The PDK used here is IHP SG13G2 with a modified .lib file: the timing, capacitance and power values were changed, while the .lef, .gds and wire RC files are unchanged. All results below are for the modified .lib, and differ from what the original PDK gives.

==> src/rtl/pq_sorted_datapath.sv <==
// Storage and compare datapath for the sorted-array priority queue.
// Keys are held ascending in a flop array; all-ones marks an empty slot.
module pq_sorted_datapath #(
    parameter int KEY_W  = 16,
    parameter int DEPTH  = 16,
    parameter int ADDR_W = $clog2(DEPTH)
) (
    input  logic             clk,
    input  logic             rst,
    input  logic [KEY_W-1:0] din,
    input  logic             regenb,
    input  logic             regsel,
    input  logic             we,
    input  logic             countenb,
    input  logic             deq_shift,
    output logic             result,
    output logic             addr_last,
    output logic [KEY_W-1:0] head_key,
    output logic             full,
    output logic             empty
);

    localparam logic [KEY_W-1:0]  SENT = '1;
    localparam logic [ADDR_W-1:0] LAST = ADDR_W'(DEPTH - 1);

    logic [KEY_W-1:0]  mem [DEPTH];
    logic [KEY_W-1:0]  kreg;
    logic [ADDR_W-1:0] addr;
    logic [KEY_W-1:0]  rd_key;

    always_comb begin
        rd_key    = mem[addr];
        result    = (kreg > rd_key);
        addr_last = (addr == LAST);
        head_key  = mem[0];
        full      = (mem[DEPTH-1] != SENT);
        empty     = (mem[0] == SENT);
    end

    always_ff @(posedge clk) begin
        if (rst) begin
            for (int unsigned i = 0; i < DEPTH; i++) begin
                mem[i] <= SENT;
            end
            kreg <= SENT;
            addr <= '0;
        end else if (deq_shift) begin
            // Dequeue pre-empts any walk strobes in the same cycle.
            if (!empty) begin
                for (int unsigned i = 0; i < DEPTH - 1; i++) begin
                    mem[i] <= mem[i+1];
                end
                mem[DEPTH-1] <= SENT;
            end
        end else begin
            // Reads use pre-edge values, so we + regsel=1 forms an atomic swap.
            if (we) begin
                mem[addr] <= kreg;
            end
            if (regenb && !regsel) begin
                kreg <= din;
                addr <= '0;
            end else begin
                if (regenb) begin
                    kreg <= rd_key;
                end
                if (countenb && (addr != LAST)) begin
                    addr <= addr + 1'b1;
                end
            end
        end
    end

endmodule
==> config.mk <==
export PLATFORM = ihp-sg13g2
export DESIGN_NAME = pq_sorted_datapath
export DESIGN_NICKNAME = d
export VERILOG_FILES = /design/src/rtl/pq_sorted_datapath.sv
export SDC_FILE = /design/constraint.sdc
export NUM_CORES = 1
export LEC_CHECK = 0
export ABC_AREA = 1
export BUFFER_PORTS_ARGS = -buffer_cell sg13g2_buf_2
export CORE_MARGIN = 22
export CORE_UTILIZATION = 50
export DETAILED_ROUTE_END_ITERATION = 6
export LIB_FILES = /design/modified/sg13g2_stdcell_typ_1p20V_25C.lib
export PLACE_DENSITY_LB_ADDON = 0.2
export SLEW_MARGIN = 15
export SYNTH_ARGS = -nofsm -noshare
export SYNTH_HDL_FRONTEND = slang
export SYNTH_SLANG_ARGS = --single-unit
==> constraint.sdc <==
create_clock -name clk -period 3.8 [get_ports clk]
set_input_delay 1.14 -clock clk [delete_from_list [all_inputs] [get_ports clk]]
set_output_delay 1.14 -clock clk [all_outputs]
set_load 0.01 [all_outputs]
==> ihp-sg13g2_excerpts/config.mk <==
# Some lines of ihp-sg13g2/config.mk
# A value set with ?= is a default, which the design's own settings replace.
export DONT_USE_CELLS += \
sg13g2_lgcp_1 \
sg13g2_sighold \
sg13g2_slgcp_1 \
sg13g2_dfrbp_2
export MIN_ROUTING_LAYER    ?= Metal2
export MAX_ROUTING_LAYER    ?= Metal5
==> ihp-sg13g2_excerpts/tech.lef <==
# Some lines of ihp-sg13g2/lef/sg13g2_tech.lef
LAYER Metal1
  TYPE ROUTING ;
  DIRECTION HORIZONTAL ;
  PITCH 0.42 ;
  WIDTH 0.16 ;
END Metal1
LAYER Metal2
  TYPE ROUTING ;
  DIRECTION VERTICAL ;
  PITCH 0.48 ;
  WIDTH 0.20 ;
END Metal2
LAYER Metal3
  TYPE ROUTING ;
  DIRECTION HORIZONTAL ;
  PITCH 0.42 ;
  WIDTH 0.20 ;
END Metal3
LAYER Metal4
  TYPE ROUTING ;
  DIRECTION VERTICAL ;
  PITCH 0.48 ;
  WIDTH 0.20 ;
END Metal4
LAYER Metal5
  TYPE ROUTING ;
  DIRECTION HORIZONTAL ;
  PITCH 0.42 ;
  WIDTH 0.20 ;
END Metal5
# Some lines of ihp-sg13g2/lef/sg13g2_stdcell.lef
SITE CoreSite
  CLASS CORE ;
  SIZE 0.48 BY 3.78 ;
END CoreSite
==> ihp-sg13g2_excerpts/setRC.tcl <==
# Some lines of ihp-sg13g2/setRC.tcl
# Resistance in kohm and capacitance in pF, per um of wire. Final timing uses extracted values instead.
set_layer_rc -layer Metal2 -resistance 2.53519E-03 -capacitance 1.69121E-04
set_layer_rc -layer Metal3 -resistance 1.54329E-03 -capacitance 1.82832E-04
set_layer_rc -layer Metal4 -resistance 6.31424E-04 -capacitance 1.66454E-04
set_layer_rc -layer Metal5 -resistance 6.84051E-04 -capacitance 8.57431E-05
set_wire_rc -signal -resistance 2.07259E-03 -capacitance 1.73072E-04
set_wire_rc -clock -resistance 2.48603E-03 -capacitance 1.44812E-04
==> ihp-sg13g2_excerpts/modified/cells.lib <==
/* modified .lib (not the original values) */
/* Excerpt of the modified library that the flow read. Cells: for some kinds of gate, the type with
   the most total area after synthesis of the first run. Some cells of the worst setup path after
   synthesis of the first run are included. Delay tables are given for some arcs of that path, cut
   to the rows and columns near its slews and loads. Of an arc's conditions, only those that set its
   delay on the path are kept. The other tables are samples, cut to their first index points.
   Everything else is left out. */
/* /design/modified/sg13g2_stdcell_typ_1p20V_25C.lib (modified) */
library (sg13g2_stdcell_typ_1p20V_25C) {
  delay_model : table_lookup;
  capacitive_load_unit (1,pf);
  leakage_power_unit : "1pW";
  time_unit : "1ns";
  voltage_unit : "1V";
  input_threshold_pct_fall : 50;
  input_threshold_pct_rise : 50;
  nom_voltage : 1.2;
  output_threshold_pct_fall : 50;
  output_threshold_pct_rise : 50;
  slew_lower_threshold_pct_fall : 20;
  slew_lower_threshold_pct_rise : 20;
  slew_upper_threshold_pct_fall : 80;
  slew_upper_threshold_pct_rise : 80;
  power_lut_template (POWER_7x7ds1) {
    variable_1 : input_transition_time;
    variable_2 : total_output_net_capacitance;
  }
  lu_table_template (TIMING_DELAY_7x7ds1) {
    variable_1 : input_net_transition;
    variable_2 : total_output_net_capacitance;
  }
  power_lut_template (passive_POWER_7x1ds1) {
    variable_1 : input_transition_time;
  }
  cell (sg13g2_a21oi_1) {
    area : 9.072;
    cell_leakage_power : 148.82;
    pin (Y) {
      direction : "output";
      function : "!((A1*A2)+B1)";
      timing () {
        related_pin : "B1";
        timing_sense : negative_unate;
        timing_type : combinational;
        when : "(A1 * !A2)";
        cell_rise (TIMING_DELAY_7x7ds1) {
          index_1 ("0.0186, 0.0966");
          index_2 ("0.001, 0.0234");
          values ( \
            "0.0500045, 0.201007", \
            "0.0807658, 0.240824" \
          );
        }
      }
      internal_power () {
        related_pin : "B1";
        rise_power (POWER_7x7ds1) {
          index_1 ("0.0186, 0.0966, 0.174");
          index_2 ("0.001, 0.0234, 0.039");
          values ( \
            "0.00189611, 0.00227442, 0.00223953", \
            "0.00184585, 0.00206401, 0.00210462", \
            "0.00197606, 0.00199928, 0.00204959" \
          );
        }
      }
    }
    pin (A1) {
      direction : "input";
      capacitance : 0.0029235;
    }
    pin (A2) {
      direction : "input";
      capacitance : 0.00295801;
    }
    pin (B1) {
      direction : "input";
      capacitance : 0.00279194;
    }
  }
  cell (sg13g2_and2_1) {
    area : 9.072;
    cell_leakage_power : 155.499;
    pin (X) {
      direction : "output";
      function : "(A*B)";
      timing () {
        related_pin : "A";
        timing_sense : positive_unate;
        timing_type : combinational;
        cell_rise (TIMING_DELAY_7x7ds1) {
          index_1 ("0.0186, 0.0966");
          index_2 ("0.001, 0.0234");
          values ( \
            "0.125302, 0.255305", \
            "0.186141, 0.317983" \
          );
        }
      }
    }
    pin (A) {
      direction : "input";
      capacitance : 0.00193235;
    }
    pin (B) {
      direction : "input";
      capacitance : 0.00192745;
    }
  }
  cell (sg13g2_buf_16) {
    area : 45.36;
    pin (X) {
      direction : "output";
      function : "A";
      timing () {
        related_pin : "A";
        timing_sense : positive_unate;
        timing_type : combinational;
        cell_fall (TIMING_DELAY_7x7ds1) {
          index_1 ("0.0186, 0.0966");
          index_2 ("0.001, 0.3744");
          values ( \
            "0.115515, 0.237095", \
            "0.183287, 0.307235" \
          );
        }
      }
    }
    pin (A) {
      direction : "input";
      capacitance : 0.0139809;
    }
  }
  cell (sg13g2_buf_8) {
    area : 23.5872;
    cell_leakage_power : 955.912;
    pin (X) {
      direction : "output";
      function : "A";
    }
    pin (A) {
      direction : "input";
      capacitance : 0.00702394;
    }
  }
  cell (sg13g2_dfrbpq_1) {
    area : 48.9888;
    cell_leakage_power : 699.407;
    pin (Q) {
      direction : "output";
      function : "IQ";
      timing () {
        related_pin : "CLK";
        timing_sense : non_unate;
        timing_type : rising_edge;
        cell_rise (TIMING_DELAY_7x7ds1) {
          index_1 ("0.0186, 0.0966, 0.174");
          index_2 ("0.001, 0.0234");
          values ( \
            "0.226652, 0.321256", \
            "0.28113, 0.376568", \
            "0.31835, 0.413612" \
          );
        }
      }
    }
    pin (CLK) {
      direction : "input";
      capacitance : 0.0026035;
      internal_power () {
        rise_power (passive_POWER_7x1ds1) {
          index_1 ("0.0186, 0.0966, 0.174");
          values ( \
            "0.0101631, 0.00980766, 0.00983195" \
          );
        }
      }
    }
    pin (D) {
      direction : "input";
      capacitance : 0.00133444;
    }
    pin (RESET_B) {
      direction : "input";
      capacitance : 0.00478146;
    }
    ff (IQ,IQN) {
      clear : "RESET_B'";
      clocked_on : "CLK";
      next_state : "D";
    }
  }
  cell (sg13g2_inv_1) {
    area : 5.4432;
    cell_leakage_power : 58.593;
    pin (Y) {
      direction : "output";
      function : "!(A)";
      timing () {
        related_pin : "A";
        timing_sense : negative_unate;
        timing_type : combinational;
        cell_fall (TIMING_DELAY_7x7ds1) {
          index_1 ("0.0186, 0.0966");
          index_2 ("0.001, 0.0234, 0.039");
          values ( \
            "0.0228664, 0.0829704, 0.122599", \
            "0.0456368, 0.135527, 0.178804" \
          );
        }
      }
      internal_power () {
        related_pin : "A";
        rise_power (POWER_7x7ds1) {
          index_1 ("0.0186, 0.0966");
          index_2 ("0.001, 0.0234, 0.039");
          values ( \
            "0.00173094, 0.00222588, 0.00221908", \
            "0.00173043, 0.00195037, 0.00203776" \
          );
        }
      }
    }
    pin (A) {
      direction : "input";
      capacitance : 0.00275275;
    }
  }
  cell (sg13g2_nand2_1) {
    area : 7.2576;
    cell_leakage_power : 57.6844;
    pin (Y) {
      direction : "output";
      function : "!(A*B)";
    }
    pin (A) {
      direction : "input";
      capacitance : 0.0031168;
    }
    pin (B) {
      direction : "input";
      capacitance : 0.00321637;
    }
  }
  cell (sg13g2_nand3_1) {
    area : 9.072;
    pin (Y) {
      direction : "output";
      function : "!(A*B*C)";
      timing () {
        related_pin : "A";
        timing_sense : negative_unate;
        timing_type : combinational;
        cell_fall (TIMING_DELAY_7x7ds1) {
          index_1 ("0.0966, 0.174");
          index_2 ("0.001, 0.0234");
          values ( \
            "0.136759, 0.42765", \
            "0.168697, 0.497088" \
          );
        }
      }
    }
    pin (A) {
      direction : "input";
      capacitance : 0.00311015;
    }
    pin (B) {
      direction : "input";
      capacitance : 0.00325025;
    }
    pin (C) {
      direction : "input";
      capacitance : 0.0032175;
    }
  }
  cell (sg13g2_nor2_2) {
    area : 10.8864;
    pin (Y) {
      direction : "output";
      function : "!(A+B)";
      timing () {
        related_pin : "A";
        timing_sense : negative_unate;
        timing_type : combinational;
        cell_rise (TIMING_DELAY_7x7ds1) {
          index_1 ("0.0966, 0.174");
          index_2 ("0.001, 0.0234");
          values ( \
            "0.105383, 0.229989", \
            "0.125312, 0.270026" \
          );
        }
      }
    }
    pin (A) {
      direction : "input";
      capacitance : 0.00603545;
    }
    pin (B) {
      direction : "input";
      capacitance : 0.00582849;
    }
  }
  cell (sg13g2_nor3_1) {
    area : 9.072;
    cell_leakage_power : 98.8875;
    pin (Y) {
      direction : "output";
      function : "!(A+B+C)";
    }
    pin (A) {
      direction : "input";
      capacitance : 0.00313142;
    }
    pin (B) {
      direction : "input";
      capacitance : 0.00314315;
    }
    pin (C) {
      direction : "input";
      capacitance : 0.00301471;
    }
  }
  cell (sg13g2_o21ai_1) {
    area : 9.072;
    cell_leakage_power : 108.91;
    pin (Y) {
      direction : "output";
      function : "!((A1+A2)*B1)";
      timing () {
        related_pin : "A1";
        timing_sense : negative_unate;
        timing_type : combinational;
        cell_rise (TIMING_DELAY_7x7ds1) {
          index_1 ("0.0186, 0.0966");
          index_2 ("0.001, 0.0234");
          values ( \
            "0.103604, 0.346622", \
            "0.14779, 0.39685" \
          );
        }
      }
    }
    pin (A1) {
      direction : "input";
      capacitance : 0.00340527;
    }
    pin (A2) {
      direction : "input";
      capacitance : 0.00337401;
    }
    pin (B1) {
      direction : "input";
      capacitance : 0.00324173;
    }
  }
  cell (sg13g2_tiehi) {
    area : 7.2576;
    cell_leakage_power : 73.7439;
    pin (L_HI) {
      direction : "output";
      function : "1";
    }
  }
  cell (sg13g2_xnor2_1) {
    area : 14.5152;
    cell_leakage_power : 173.343;
    pin (Y) {
      direction : "output";
      function : "!(A^B)";
      timing () {
        related_pin : "B";
        timing_sense : positive_unate;
        timing_type : combinational;
        when : "A";
        cell_rise (TIMING_DELAY_7x7ds1) {
          index_1 ("0.0186, 0.0966");
          index_2 ("0.001, 0.0234, 0.039");
          values ( \
            "0.109596, 0.217183, 0.286103", \
            "0.161533, 0.271546, 0.341107" \
          );
        }
      }
    }
    pin (A) {
      direction : "input";
      capacitance : 0.00505961;
    }
    pin (B) {
      direction : "input";
      capacitance : 0.00457948;
    }
  }
}
# results with the modified .lib
After elaboration in Yosys (flattened, before gate mapping)
Memory sizes are Yosys's and may differ from the RTL's. A register that Yosys moved wholly into a read port is not among the register bits.
Cells that the tools add are included.
{"block": "op_classes", "eq_ne": 4, "bitwise": 17, "shifts": 0, "n_mul": 0, "mux": 35, "n_reduce_logical": 8, "div_mod_pow": 0, "addsub": 1, "n_lt_le_gt_ge": 1}
{"op": "16-bit two-way mux", "count": 19}
{"op": "4-bit two-way mux", "count": 5}
{"op": "16-bit equality test (second input constant)", "count": 1}
{"op": "16-bit > comparator", "count": 1}
{"op": "16-bit != test (second input constant)", "count": 1}
{"op": "1-bit bitwise OR", "count": 16}
{"op": "16-bit OR reduction", "count": 1}
{"op": "1-bit two-way mux", "count": 11}
{"op": "4-bit by 1-bit adder with 4-bit output (second input constant)", "count": 1}
{"op": "4-bit equality test (second input constant)", "count": 1}
{"op": "4-bit != test (second input constant)", "count": 1}
{"op": "2-bit AND reduction", "count": 2}
{"op": "2-bit nonzero test", "count": 2}
{"op": "1-bit logical AND", "count": 2}
{"op": "1-bit logical NOT", "count": 1}
{"op": "1-bit inverter", "count": 1}
{"block": "word_totals", "n_memories": 1, "ramBits": 256, "wordCells": 69, "romBits": 0, "out_inout_bits": 20, "reg_bits": 20, "latch_bits": 0}
{"name": "mem", "depth": 16, "width": 16, "read_ports": 17, "rd_ports_with_merged_regs": 1, "write_ports": 16, "line": "26", "text": "logic [KEY_W-1:0] mem [DEPTH];"}

Longest topological paths before layout
Gate-level depths: netlist of the first run.
{"block": "depth", "word_depth": 7, "mapped_depth": 19, "ltp_nobuf": 16}

Least setup slack after synthesis of the first run
Ideal clock, no wire load.
{"block": "synth_timing", "path_type": "reg2out", "from": "reg with a tool-made name", "to": "out result", "arrival_time_ns": 2.229, "path_buffers": 4, "path_slack_ns": 0.431, "path_stages_with_launch": 16, "path_cell_list": "dfrbpq_1 buf_8 inv_4 buf_16 buf_16 o21ai_1 nand3_1 a22oi_1 buf_2 xnor2_1 nand2_2 nor2_2 nand2_2 a21oi_1 inv_1 a21oi_1"}
{"element": "to (decl)", "line": "16", "text": "output logic result,"}

Use of the excerpt's cells after synthesis of the first run
{"cell": "dfrbpq_1", "count": 280, "area_um2": 13716.9}
{"cell": "a21oi_1", "count": 388, "area_um2": 3519.9}
{"cell": "inv_1", "count": 363, "area_um2": 1975.9}
{"cell": "buf_8", "count": 58, "area_um2": 1368.1}
{"cell": "nor3_1", "count": 142, "area_um2": 1288.2}
{"cell": "nand2_1", "count": 157, "area_um2": 1139.4}
{"cell": "o21ai_1", "count": 114, "area_um2": 1034.2}
{"cell": "nor2_2", "count": 20, "area_um2": 217.7}
{"cell": "buf_16", "count": 4, "area_um2": 181.4}
{"cell": "nand3_1", "count": 6, "area_um2": 54.4}
{"cell": "xnor2_1", "count": 1, "area_um2": 14.5}
{"cell": "and2_1", "count": 1, "area_um2": 9.1}
{"cell": "tiehi", "count": 1, "area_um2": 7.3}
{"cell": "types not in the excerpt (16)", "count": 621, "area_um2": 6490.0}
{"cell": "all cells", "count": 2156, "area_um2": 31017.0}

Slew, load and delay along the worst setup path after synthesis of the first run
Ideal clock, no wire load.
{"block": "synth_launch", "path_type": "reg2out", "launch_clk_at_ns": 0.0000}
{"cell": "dfrbpq_1", "arc": "CLK to Q", "edge_in_out": "rise to rise", "input_transition_ns": 0.0000, "fanout": 1, "output_load_pF": 0.0071, "cell_delay_ns": 0.2395}
{"cell": "buf_8", "arc": "A to X", "edge_in_out": "rise to rise", "input_transition_ns": 0.0591, "fanout": 7, "output_load_pF": 0.0459, "cell_delay_ns": 0.1705}
{"cell": "inv_4", "arc": "A to Y", "edge_in_out": "rise to fall", "input_transition_ns": 0.0689, "fanout": 1, "output_load_pF": 0.0138, "cell_delay_ns": 0.0422}
{"cell": "buf_16", "arc": "A to X", "edge_in_out": "fall to fall", "input_transition_ns": 0.0289, "fanout": 10, "output_load_pF": 0.0447, "cell_delay_ns": 0.1387}
{"cell": "buf_16", "arc": "A to X", "edge_in_out": "fall to fall", "input_transition_ns": 0.0451, "fanout": 10, "output_load_pF": 0.0341, "cell_delay_ns": 0.1494}
{"cell": "o21ai_1", "arc": "A1 to Y", "edge_in_out": "fall to rise", "input_transition_ns": 0.0425, "fanout": 1, "output_load_pF": 0.0032, "cell_delay_ns": 0.1406}
{"cell": "nand3_1", "arc": "A to Y", "edge_in_out": "rise to fall", "input_transition_ns": 0.1102, "fanout": 1, "output_load_pF": 0.0029, "cell_delay_ns": 0.1671}
{"cell": "a22oi_1", "arc": "B2 to Y", "edge_in_out": "fall to rise", "input_transition_ns": 0.1269, "fanout": 1, "output_load_pF": 0.0022, "cell_delay_ns": 0.1032}
{"cell": "buf_2", "arc": "A to X", "edge_in_out": "rise to rise", "input_transition_ns": 0.0779, "fanout": 4, "output_load_pF": 0.0133, "cell_delay_ns": 0.1895}
{"cell": "xnor2_1", "arc": "B to Y", "edge_in_out": "rise to rise", "input_transition_ns": 0.0750, "fanout": 1, "output_load_pF": 0.0064, "cell_delay_ns": 0.1736}
{"cell": "nand2_2", "arc": "B to Y", "edge_in_out": "rise to fall", "input_transition_ns": 0.1530, "fanout": 2, "output_load_pF": 0.0090, "cell_delay_ns": 0.1758}
{"cell": "nor2_2", "arc": "A to Y", "edge_in_out": "fall to rise", "input_transition_ns": 0.1064, "fanout": 2, "output_load_pF": 0.0091, "cell_delay_ns": 0.1541}
{"cell": "nand2_2", "arc": "A to Y", "edge_in_out": "rise to fall", "input_transition_ns": 0.1177, "fanout": 2, "output_load_pF": 0.0059, "cell_delay_ns": 0.1292}
{"cell": "a21oi_1", "arc": "B1 to Y", "edge_in_out": "fall to rise", "input_transition_ns": 0.0935, "fanout": 1, "output_load_pF": 0.0028, "cell_delay_ns": 0.0924}
{"cell": "inv_1", "arc": "A to Y", "edge_in_out": "rise to fall", "input_transition_ns": 0.0709, "fanout": 1, "output_load_pF": 0.0030, "cell_delay_ns": 0.0451}
{"cell": "a21oi_1", "arc": "A1 to Y", "edge_in_out": "fall to rise", "input_transition_ns": 0.0297, "fanout": 1, "output_load_pF": 0.0100, "cell_delay_ns": 0.1174}
{"block": "synth_capture", "arrival_time_ns": 2.2286, "required_ns": 2.6600, "path_slack_ns": 0.4314}

# results with the modified .lib
==> results of run 1 <==
[cells in the mapped netlist]
| cell | number |
|---|---|
| nor2b_1 | 58 |
| a21oi_1 | 388 |
| buf_2 | 41 |
| buf_4 | 37 |
| tiehi | 1 |
| nand3_1 | 6 |
| buf_1 | 85 |
| nand3b_1 | 1 |
| inv_2 | 3 |
| and2_1 | 1 |
| inv_1 | 363 |
| nor4_1 | 6 |
| nor3_2 | 2 |
| o21ai_1 | 114 |
| nor4_2 | 1 |
| nor2_1 | 150 |
| dfrbpq_1 | 280 |
| a221oi_1 | 171 |
| nor3_1 | 142 |
| a22oi_1 | 52 |
| xnor2_1 | 1 |
| buf_16 | 4 |
| nand2b_1 | 2 |
| buf_8 | 58 |
| inv_4 | 3 |
| nand2_1 | 157 |
| nor2_2 | 20 |
| nand4_1 | 5 |
| nand2_2 | 4 |
[critical path, stage by stage (launching register included)]
cell	delay, ns
dfrbpq_2	0.47
buf_16	0.29
buf_16	0.17
buf_8	0.15
a21oi_1	0.08
o21ai_1	0.11
buf_1	0.22
nand3_1	0.35
a21oi_2	0.18
a22oi_1	0.09
inv_1	0.09
buf_1	0.17
nor3_1	0.10
a21oi_1	0.11
a21oi_2	0.10
inv_2	0.04
a21oi_2	0.09
buf_8	0.18
[metal layers]
| layer | GRT usage | vias to the layer above |
|---|---|---|
| Metal5 | 0 | - |
| Metal4 | 0.0138 | 16 |
| Metal3 | 0.198 | 939 |
| Metal2 | 0.308 | 8145 |
| Metal1 | - | 8387 |
[where the power goes]
group          switching, mW  internal, mW  total [mW]
registers              0.126          3.62        3.75
clock network          0.850          1.58        2.44
logic                  0.630         0.301       0.931
[path summary, 6_finish.rpt]
path              depth (start not counted)        from  slack [ns]   endpoint
hold / removal                            2   mem[4][7]        0.45  mem[3][7]
hold reg to reg                           2   mem[4][7]        0.45  mem[3][7]
setup / recovery                         17    register       -0.95     result
setup reg to reg                         10  mem[0][12]        0.21  mem[7][5]
[logic make-up (layout without fill, tap and decap cells)]
kind of cell | after synthesis | count (layout) | share of synthesized area
AO/OA/AOI/OAI | 725 | 725 | 0.245
XOR/XNOR | 1 | 1 | 0.000468
flip-flops | 280 | 280 | 0.442
buffers and inverters | 594 | 886 | 0.165
other | 1 | 280 | 0.000234
AND/OR/NAND/NOR | 555 | 555 | 0.147
[sequential cells by signal, indices dropped and copies added, names as in the netlist, named ones only]
signal	flops
mem	256
addr	4
kreg	16
[stage by stage]
stage,worst slack (ns),setup TNS (ns),cell area (um2),cells
after global placement,-0.497,-5.18,33500,2658
after floorplan,0.431,0,33000,2435
after detailed placement,-0.561,-7.47,33500,2658
final,-0.955,-0.955,36600,2727
after global routing,-1.19,-1.27,36600,2727
after CTS,-0.908,-0.908,36200,2713
[placed cells by master, fill, tap and decap left out, drive strengths merged]
cell      n
o21ai   114
nor4      7
nand2b    2
tiehi   280
nor2b    58
inv     369
and2      1
nand2   161
dfrbpq  280
xnor2     1
nand3b    1
a221oi  171
buf     517
nor2    170
a21oi   388
nand4     5
a22oi    52
nand3     6
nor3    144
[repair_timing]
action | CTS | global route
endpoints found under the setup margin | 1 | 56
gates resized for setup | 84 | 49
setup buffers | 6 | 14
pin swaps | 19 | 25
[cell type report]
cell class	count	area [um2]
clock buffer	49	2030
fill	3352	24500
inverter	369	2040
multi-input combinational	1281	12400
sequential	280	13700
tie	280	2030
timing repair buffer	468	4370
==> run_results.csv, run 1 <==
group,metric,value,unit
worst_hold_path,hold_class,"reg -> reg",
drt,metal2_length,39.6,mm
layout,drive_above_1_share,0.107,
clocking,cts.sinks,280,
synth,yosys_warnings,1,
drt,drt.antenna.violating_nets,0,
floorplan,start_util,0.508,
timing,whs,0.449,ns
synth,syn_area_per_cell,14.4,um2
layout,nNetsFinal,2747,
timing,max_freq,210,MHz
timing,fin_crit,4.75,ns
timing,maxSlewHeadroom,0.686,
timing,worst_slew_pin_slew,0.788,ns
synth,synth_cell_types,29,
synth,syn_area,31000,um2
drt,top_layer,"Metal5",
synth,yosysTopAreaCell,"dfrbpq_1",
clocking,h-tree-depth,3,
worst_setup_path,worst-path-max-fanout,7,
run_status,status,"finished, violations left",
drt,avgViaCountPerCell,6.41,
worst_setup_path,start_kind,"register",
worst_setup_path,path_class,"reg -> out",
drt,via_count,17487,
grt,grt_max_degree,9,
floorplan,fp.dieW,293,um
drt,metal3_length,36.9,mm
place,dp_hpwl,67.9,mm
grt,grt_pass1_vias,16492,
floorplan,core_region_area,61100,um2
timing,fin_skew,0.0245,ns
clocking,root_buffer,"buf_8",
clocking,clock_latency,0.62,ns
grt,antenna_found_initial,0,
drt,wire_per_inst,31.0,um
drt,dr_wl_metal4,7.91,mm
grt,grt_pass1_wl,124,mm
synth,synthCells,2156,
place,gp_congestion,0.518,
synth,yosys-top-cells-area,"dfrbpq_1 44%, a21oi_1 11%, a221oi_1 8.0%",
clocking,cts_buffers,44,
floorplan,pin_count,43,
power_and_ir_drop,total_power,7.12,mW
synth,synth_top_cell_area_share,0.442,
timing,setup_violations,1,
worst_setup_path,worstPathArrival,3.61,ns
timing,hold_viol_final,0,
floorplan,fp-row-count,65,
worst_setup_path,cp.required,2.66,ns
layout,area_delta_synth_final,17.9,%
power_and_ir_drop,vdd_drop_max,4.31,mV
layout,post-route-util,0.599,
floorplan,die_area,85900,um2
synth,ys_ff_latch,280,
synth,seq_area_frac_synth,0.442,
drt,dr.pass1.iters,5,
drt,post-route-drc-count,0,
timing,drv_fanout,0,
timing,fin_crit_sh,1.25,
timing,slew_violations,0,
grt,grt_use_total,0.127,
timing,timing.final.ws_setup,-0.955,ns
run,max-cap-violations,0,
drt,wl,84.5,mm
run_status,failed_checks,"negative setup slack",
floorplan,taps,0,
clocking,cts_hold_buf,0,
place,port_buffers,42,
drt,drt_iter0_drc,1571,
worst_setup_path,crit_path_end_kind,"primary output",
grt,grt_overflow_total,0,
timing,grt_setup_unrepaired,"true",
clocking,cts.path.max_buffers,3,
power_and_ir_drop,leakage,2200,nW
layout,antenna_cells,0,
clocking,tritoncts,"done",
clocking,clkSlewWorstSetupHoldPaths,0.05,ns
floorplan,die_h,293,um
power_and_ir_drop,powerDensity,195,nW/um2
Power figures use the tool's default switching activity.
==> run 2, diff against run 1 <==
--- a/config.mk
+++ b/config.mk
@@ -12,6 +12,7 @@
 export DETAILED_ROUTE_END_ITERATION = 6
 export LIB_FILES = /design/modified/sg13g2_stdcell_typ_1p20V_25C.lib
 export PLACE_DENSITY_LB_ADDON = 0.2
+export REMOVE_ABC_BUFFERS = 1
 export SLEW_MARGIN = 15
 export SYNTH_ARGS = -nofsm -noshare
 export SYNTH_HDL_FRONTEND = slang
# results with the modified .lib
==> run_results.csv, run 2 (same netlist as run 1, synthesis figures left out) <==
group,metric,value,unit
layout,final_area,36400,um2
grt,grt_max_degree,9,
timing,timing.final.ws_setup,-1.22,ns
grt,grt_pass1_vias,16222,
worst_setup_path,cp.required,4.26,ns
power_and_ir_drop,vdd_drop_max,3.87,mV
clocking,cts.sinks,280,
floorplan,start_util,0.508,
run_status,status,"finished, violations left",
layout,antenna_cells,0,
run,max-cap-violations,0,
grt,grt_overflow_total,0,
layout,largest_register_ffs,256,
floorplan,die_h,293,um
timing,maxSlewHeadroom,0.648,
clocking,cts_buffers,44,
floorplan,core_region_area,61100,um2
timing,fin_crit,5.02,ns
layout,post-route-util,0.596,
clocking,h-tree-depth,3,
layout,area_delta_synth_final,17.3,%
timing,whs,0.450,ns
layout,layout_commonest_cell,"a21oi_1",
layout,regMostFlops,"mem",
worst_setup_path,path_class,"reg -> reg",
grt,grt_pass1_wl,114,mm
layout,final_cell_mix,"382 x a21oi_1, 363 x inv_1, 305 x buf_1",
clocking,root_buffer,"buf_8",
power_and_ir_drop,powerDensity,194,nW/um2
layout,drive_above_1_share,0.100,
power_and_ir_drop,leakage,2200,nW
worst_setup_path,start_kind,"register",
clocking,cts.path.max_buffers,3,
drt,drt.antenna.violating_nets,0,
drt,wl,76.0,mm
drt,via_count,16765,
run_status,failed_checks,"negative setup slack",
timing,fin_crit_sh,1.32,
timing,drv_fanout,0,
timing,slew_violations,0,
place,port_buffers,42,
clocking,tritoncts,"done",
place,gp_congestion,0.519,
drt,dr.pass1.iters,5,
drt,post-route-drc-count,0,
timing,grt_setup_unrepaired,"true",
worst_setup_path,crit_path_end_kind,"register",
timing,worst_slew_pin_slew,0.883,ns
grt,grt_use_total,0.114,
timing,hold_viol_final,0,
clocking,clock_latency,0.62,ns
timing,max_freq,199,MHz
grt,antenna_found_initial,0,
place,dp_hpwl,60.5,mm
drt,wire_per_inst,27.8,um
place,place_area,33500,um2
floorplan,fp.dieW,293,um
clocking,clkSlewWorstSetupHoldPaths,0.05,ns
timing,setup_violations,2,
worst_setup_path,worst-path-max-fanout,8,
layout,nNetsFinal,2750,
worst_setup_path,worstPathArrival,5.48,ns
floorplan,fp-row-count,65,
timing,fin_skew,0.0233,ns
floorplan,taps,0,
drt,drt_iter0_drc,1174,
floorplan,pin_count,43,
timing,finalSetupTns,-2.17,ns
worst_hold_path,hold_class,"reg -> reg",
layout,reg.largest.list,"mem: 256 flops, kreg: 16 flops, addr: 4 flops",
floorplan,die_area,85900,um2
drt,avgViaCountPerCell,6.14,
## run 2: changes by cell type in the layout (fill, tap and decap cells not counted), moves of 4 or more
cell	delta
a21oi_1	+10
a21oi_2	-10
buf_16	-4
buf_2	+9
nand2_1	+12
nand2_2	-12
## run 2: path summary, 6_finish.rpt
check                               start   endpoint  slack [ns]  cells past startpoint
worst max-delay path             register   kreg[12]       -1.22                     27
worst max register to register   register   kreg[12]       -1.22                     27
worst min-delay path            mem[5][4]  mem[5][4]        0.45                      2
worst min register to register  mem[5][4]  mem[5][4]        0.45                      2
## run 2: final cells by class
class                      count  area [um2]
clock buffer                  49        2030
fill                        3378       24700
timing repair buffer         471        4240
multi-input combinational   1281       12300
tie                          280        2030
sequential                   280       13700
inverter                     369        2050
## run 2: report_power, final
group	switching (mW)	total (mW)	internal [mW]
Sequential	0.111	3.73	3.62
Combinational	0.606	0.910	0.304
Clock	0.837	2.42	1.58
## run 2: repair_timing
action / 4_1_cts / 5_1_grt
hold endpoints to repair: 0 / 0
gates cloned: 0 / 0
hold buffers: 0 / 0
gates resized for setup: 64 / 43
setup buffers: 5 / 22
endpoints found under the setup margin: 162 / 32
pin swaps: 14 / 11
## run 2: per-layer routing
metal | global-route usage | vias up | part of all wire | wire [um]
Metal1 | - | 8405 | - | -
Metal2 | 0.277 | 7627 | 0.49 | 37100
Metal3 | 0.184 | 725 | 0.45 | 33900
Metal4 | 0.00353 | 8 | 0.066 | 5020
Metal5 | 0 | - | 0.00037 | 28
## run 2: critical path: stages (launching register included)
cell and delay (ns):
dfrbpq_2 0.43, inv_8 0.09, buf_16 0.17, buf_1 0.17
o21ai_1 0.19, nand3_1 0.35, a22oi_1 0.26, buf_1 0.23
buf_1 0.15, buf_1 0.13, buf_1 0.16, buf_1 0.18
buf_1 0.18, buf_1 0.18, buf_1 0.16, buf_1 0.15
buf_1 0.15, buf_1 0.14, buf_1 0.15, buf_1 0.16
buf_1 0.16, buf_1 0.17, buf_1 0.17, buf_1 0.15
buf_1 0.13, a21oi_1 0.08, nor3_2 0.14, inv_1 0.07
## run 2: metrics by stage
| step | cells | worst slack, ns | total power, mW |
|---|---|---|---|
| 6_report | 2730 | -1.22 | 7.07 |
| 5_1_grt | 2730 | -1.47 | 7.29 |
| 4_1_cts | 2708 | -0.831 | 7.03 |
| 3_5_place_dp | 2655 | -0.681 | 4.63 |
| 3_3_place_gp | 2655 | -0.673 | 4.60 |
| 2_1_floorplan | 2210 | -5.68 | 4.30 |
==> run 3, diff against run 2 <==
--- a/config.mk
+++ b/config.mk
@@ -8,9 +8,10 @@
 export ABC_AREA = 1
 export BUFFER_PORTS_ARGS = -buffer_cell sg13g2_buf_2
 export CORE_MARGIN = 22
-export CORE_UTILIZATION = 50
+export CORE_UTILIZATION = 45
 export DETAILED_ROUTE_END_ITERATION = 6
 export LIB_FILES = /design/modified/sg13g2_stdcell_typ_1p20V_25C.lib
+export MAX_ROUTING_LAYER = Metal4
 export PLACE_DENSITY_LB_ADDON = 0.2
 export REMOVE_ABC_BUFFERS = 1
 export SLEW_MARGIN = 15
==> constraint.sdc (replaced) <==
create_clock -name clk -period 3.8 [get_ports clk]
set_input_delay 0.38 -clock clk [delete_from_list [all_inputs] [get_ports clk]]
set_output_delay 0.38 -clock clk [all_outputs]
set_load 0.01 [all_outputs]
# results with the modified .lib
==> run_results.csv, run 3 (same netlist as run 1, synthesis figures left out) <==
group,metric,value,unit
run_status,status,"finished, violations left",
run_status,failed_checks,"negative setup slack",
grt,grt_pass1_vias,16132,
grt,antenna_found_initial,0,
clocking,cts.sinks,280,
worst_setup_path,start_kind,"register",
place,dp_cells,2589,
drt,drt_iter0_drc,1041,
clocking,cts.path.max_buffers,3,
power_and_ir_drop,leakage,2810,nW
floorplan,pin_count,43,
timing,hold_viol_final,0,
worst_hold_path,hold_class,"in -> reg",
timing,max_freq,258,MHz
clocking,root_buffer,"buf_8",
place,pre_cts_slack,0.132,ns
grt,grt_overflow_total,0,
power_and_ir_drop,vdd_drop_max,3.71,mV
place,gp_congestion,0.609,
worst_setup_path,worstPathArrival,3.49,ns
drt,dr.pass1.iters,5,
worst_setup_path,crit_path_end_kind,"primary output",
floorplan,taps,0,
timing,worst_slew_pin_slew,0.806,ns
floorplan,fp-row-count,69,
grt,grt_max_degree,9,
drt,wl,74.9,mm
place,dp_hpwl,60.0,mm
clocking,tritoncts,"done",
drt,via_count,16213,
drt,avgViaCountPerCell,6.11,
layout,reg.largest.list,"mem: 256 flops, kreg: 16 flops, addr: 4 flops",
timing,fin_crit_sh,1.02,
drt,wire_per_inst,28.2,um
timing,grt_setup_unrepaired,"true",
drt,post-route-drc-count,0,
layout,post-route-util,0.523,
place,port_buffers,42,
timing,timing.final.ws_setup,-0.0717,ns
floorplan,die_area,94000,um2
layout,drive_above_1_share,0.0950,
timing,setup_violations,1,
worst_setup_path,worst-path-max-fanout,8,
layout,final_cell_mix,"380 x a21oi_1, 362 x inv_1, 280 x tiehi",
floorplan,start_util,0.454,
timing,drv_fanout,0,
timing,finalSetupTns,-0.0717,ns
run,max-cap-violations,0,
layout,regMostFlops,"mem",
floorplan,core_region_area,68400,um2
clocking,h-tree-depth,3,
layout,layout_commonest_cell,"a21oi_1",
timing,fin_crit,3.87,ns
floorplan,fp.dieW,307,um
timing,slew_violations,0,
layout,area_delta_synth_final,15.3,%
layout,largest_register_ffs,256,
power_and_ir_drop,total_power,7.04,mW
layout,instances_no_fill,2654,
floorplan,die_h,307,um
worst_setup_path,cp.required,3.42,ns
layout,nNetsFinal,2674,
layout,antenna_cells,0,
drt,drt.antenna.violating_nets,0,
grt,grt_pass1_wl,114,mm
power_and_ir_drop,powerDensity,197,nW/um2
timing,maxSlewHeadroom,0.679,
layout,nFillCells,4012,
timing,fin_skew,0.0253,ns
clocking,clkSlewWorstSetupHoldPaths,0.05,ns
worst_setup_path,path_class,"reg -> out",
clocking,clock_latency,0.63,ns
grt,grt_use_total,0.143,
clocking,cts_buffers,44,
-- run 3: changes by cell type in the layout (fill, tap and decap cells not counted), moves of 4 or more --
cell and delta:
buf_4 +5, buf_1 -48, buf_2 -29, nor2_2 +4, buf_8 -5, nor2_1 -4
-- run 3: per-layer routing --
metal,up-vias,share of wire,global-route usage,wire length (um)
Metal2,7378,0.48,0.245,36300
Metal3,596,0.46,0.174,34600
Metal1,8239,-,-,-
Metal5,-,0,-,0
Metal4,0,0.053,0.00228,3960
-- run 3: worst max-delay path, cell delays in order (launching register included) --
cell and delay (ns):
dfrbpq_2 0.35, buf_8 0.22, buf_2 0.21, buf_2 0.22, nor2_1 0.09, a21oi_1 0.12, nand2_1 0.14, a21oi_1 0.12
inv_1 0.08, a22oi_1 0.19, nor2_2 0.14, a21oi_1 0.11, nand2b_1 0.15, nor2_1 0.15, nand2_1 0.18, nor2_2 0.13
a21oi_2 0.07, buf_8 0.18
-- run 3: layout make-up --
type	count	area (um2)	area share
repair buffers	395	3630	0.101
clock buffers	49	2030	0.0567
multi-input cells	1281	12300	0.344
inverters	369	2040	0.0569
flip-flops and latches	280	13700	0.384
tie cells	280	2030	0.0568
-- run 3: path summary, 6_finish.rpt --
path / startpoint / to / slack [ns] / cells after the start
setup / recovery: register / result / -0.07 / 17
hold reg to reg: mem[5][13] / mem[5][13] / 0.44 / 2
setup reg to reg: mem[0][6] / mem[2][14] / 0.37 / 14
hold / removal: din[13] / kreg[13] / 0.19 / 5
-- run 3: stage by stage --
stage / instance area, um2 / hold WS [ns]
2_1_floorplan: 30000 / 0.402
6_report: 35800 / 0.193
3_3_place_gp: 32900 / 0.417
3_5_place_dp: 32900 / 0.424
5_1_grt: 35800 / 0.139
4_1_cts: 35600 / 0.135
-- run 3: timing repair --
action | CTS | global route
pin swaps | 13 | 18
hold buffers | 0 | 0
setup buffers | 12 | 4
setup endpoints to repair | 1 | 34
gates resized for setup | 93 | 31
-- run 3: where the power goes --
| part | switching, mW | total [mW] | internal [mW] |
|---|---|---|---|
| registers | 0.112 | 3.73 | 3.62 |
| logic | 0.598 | 0.886 | 0.288 |
| clock network | 0.835 | 2.42 | 1.58 |
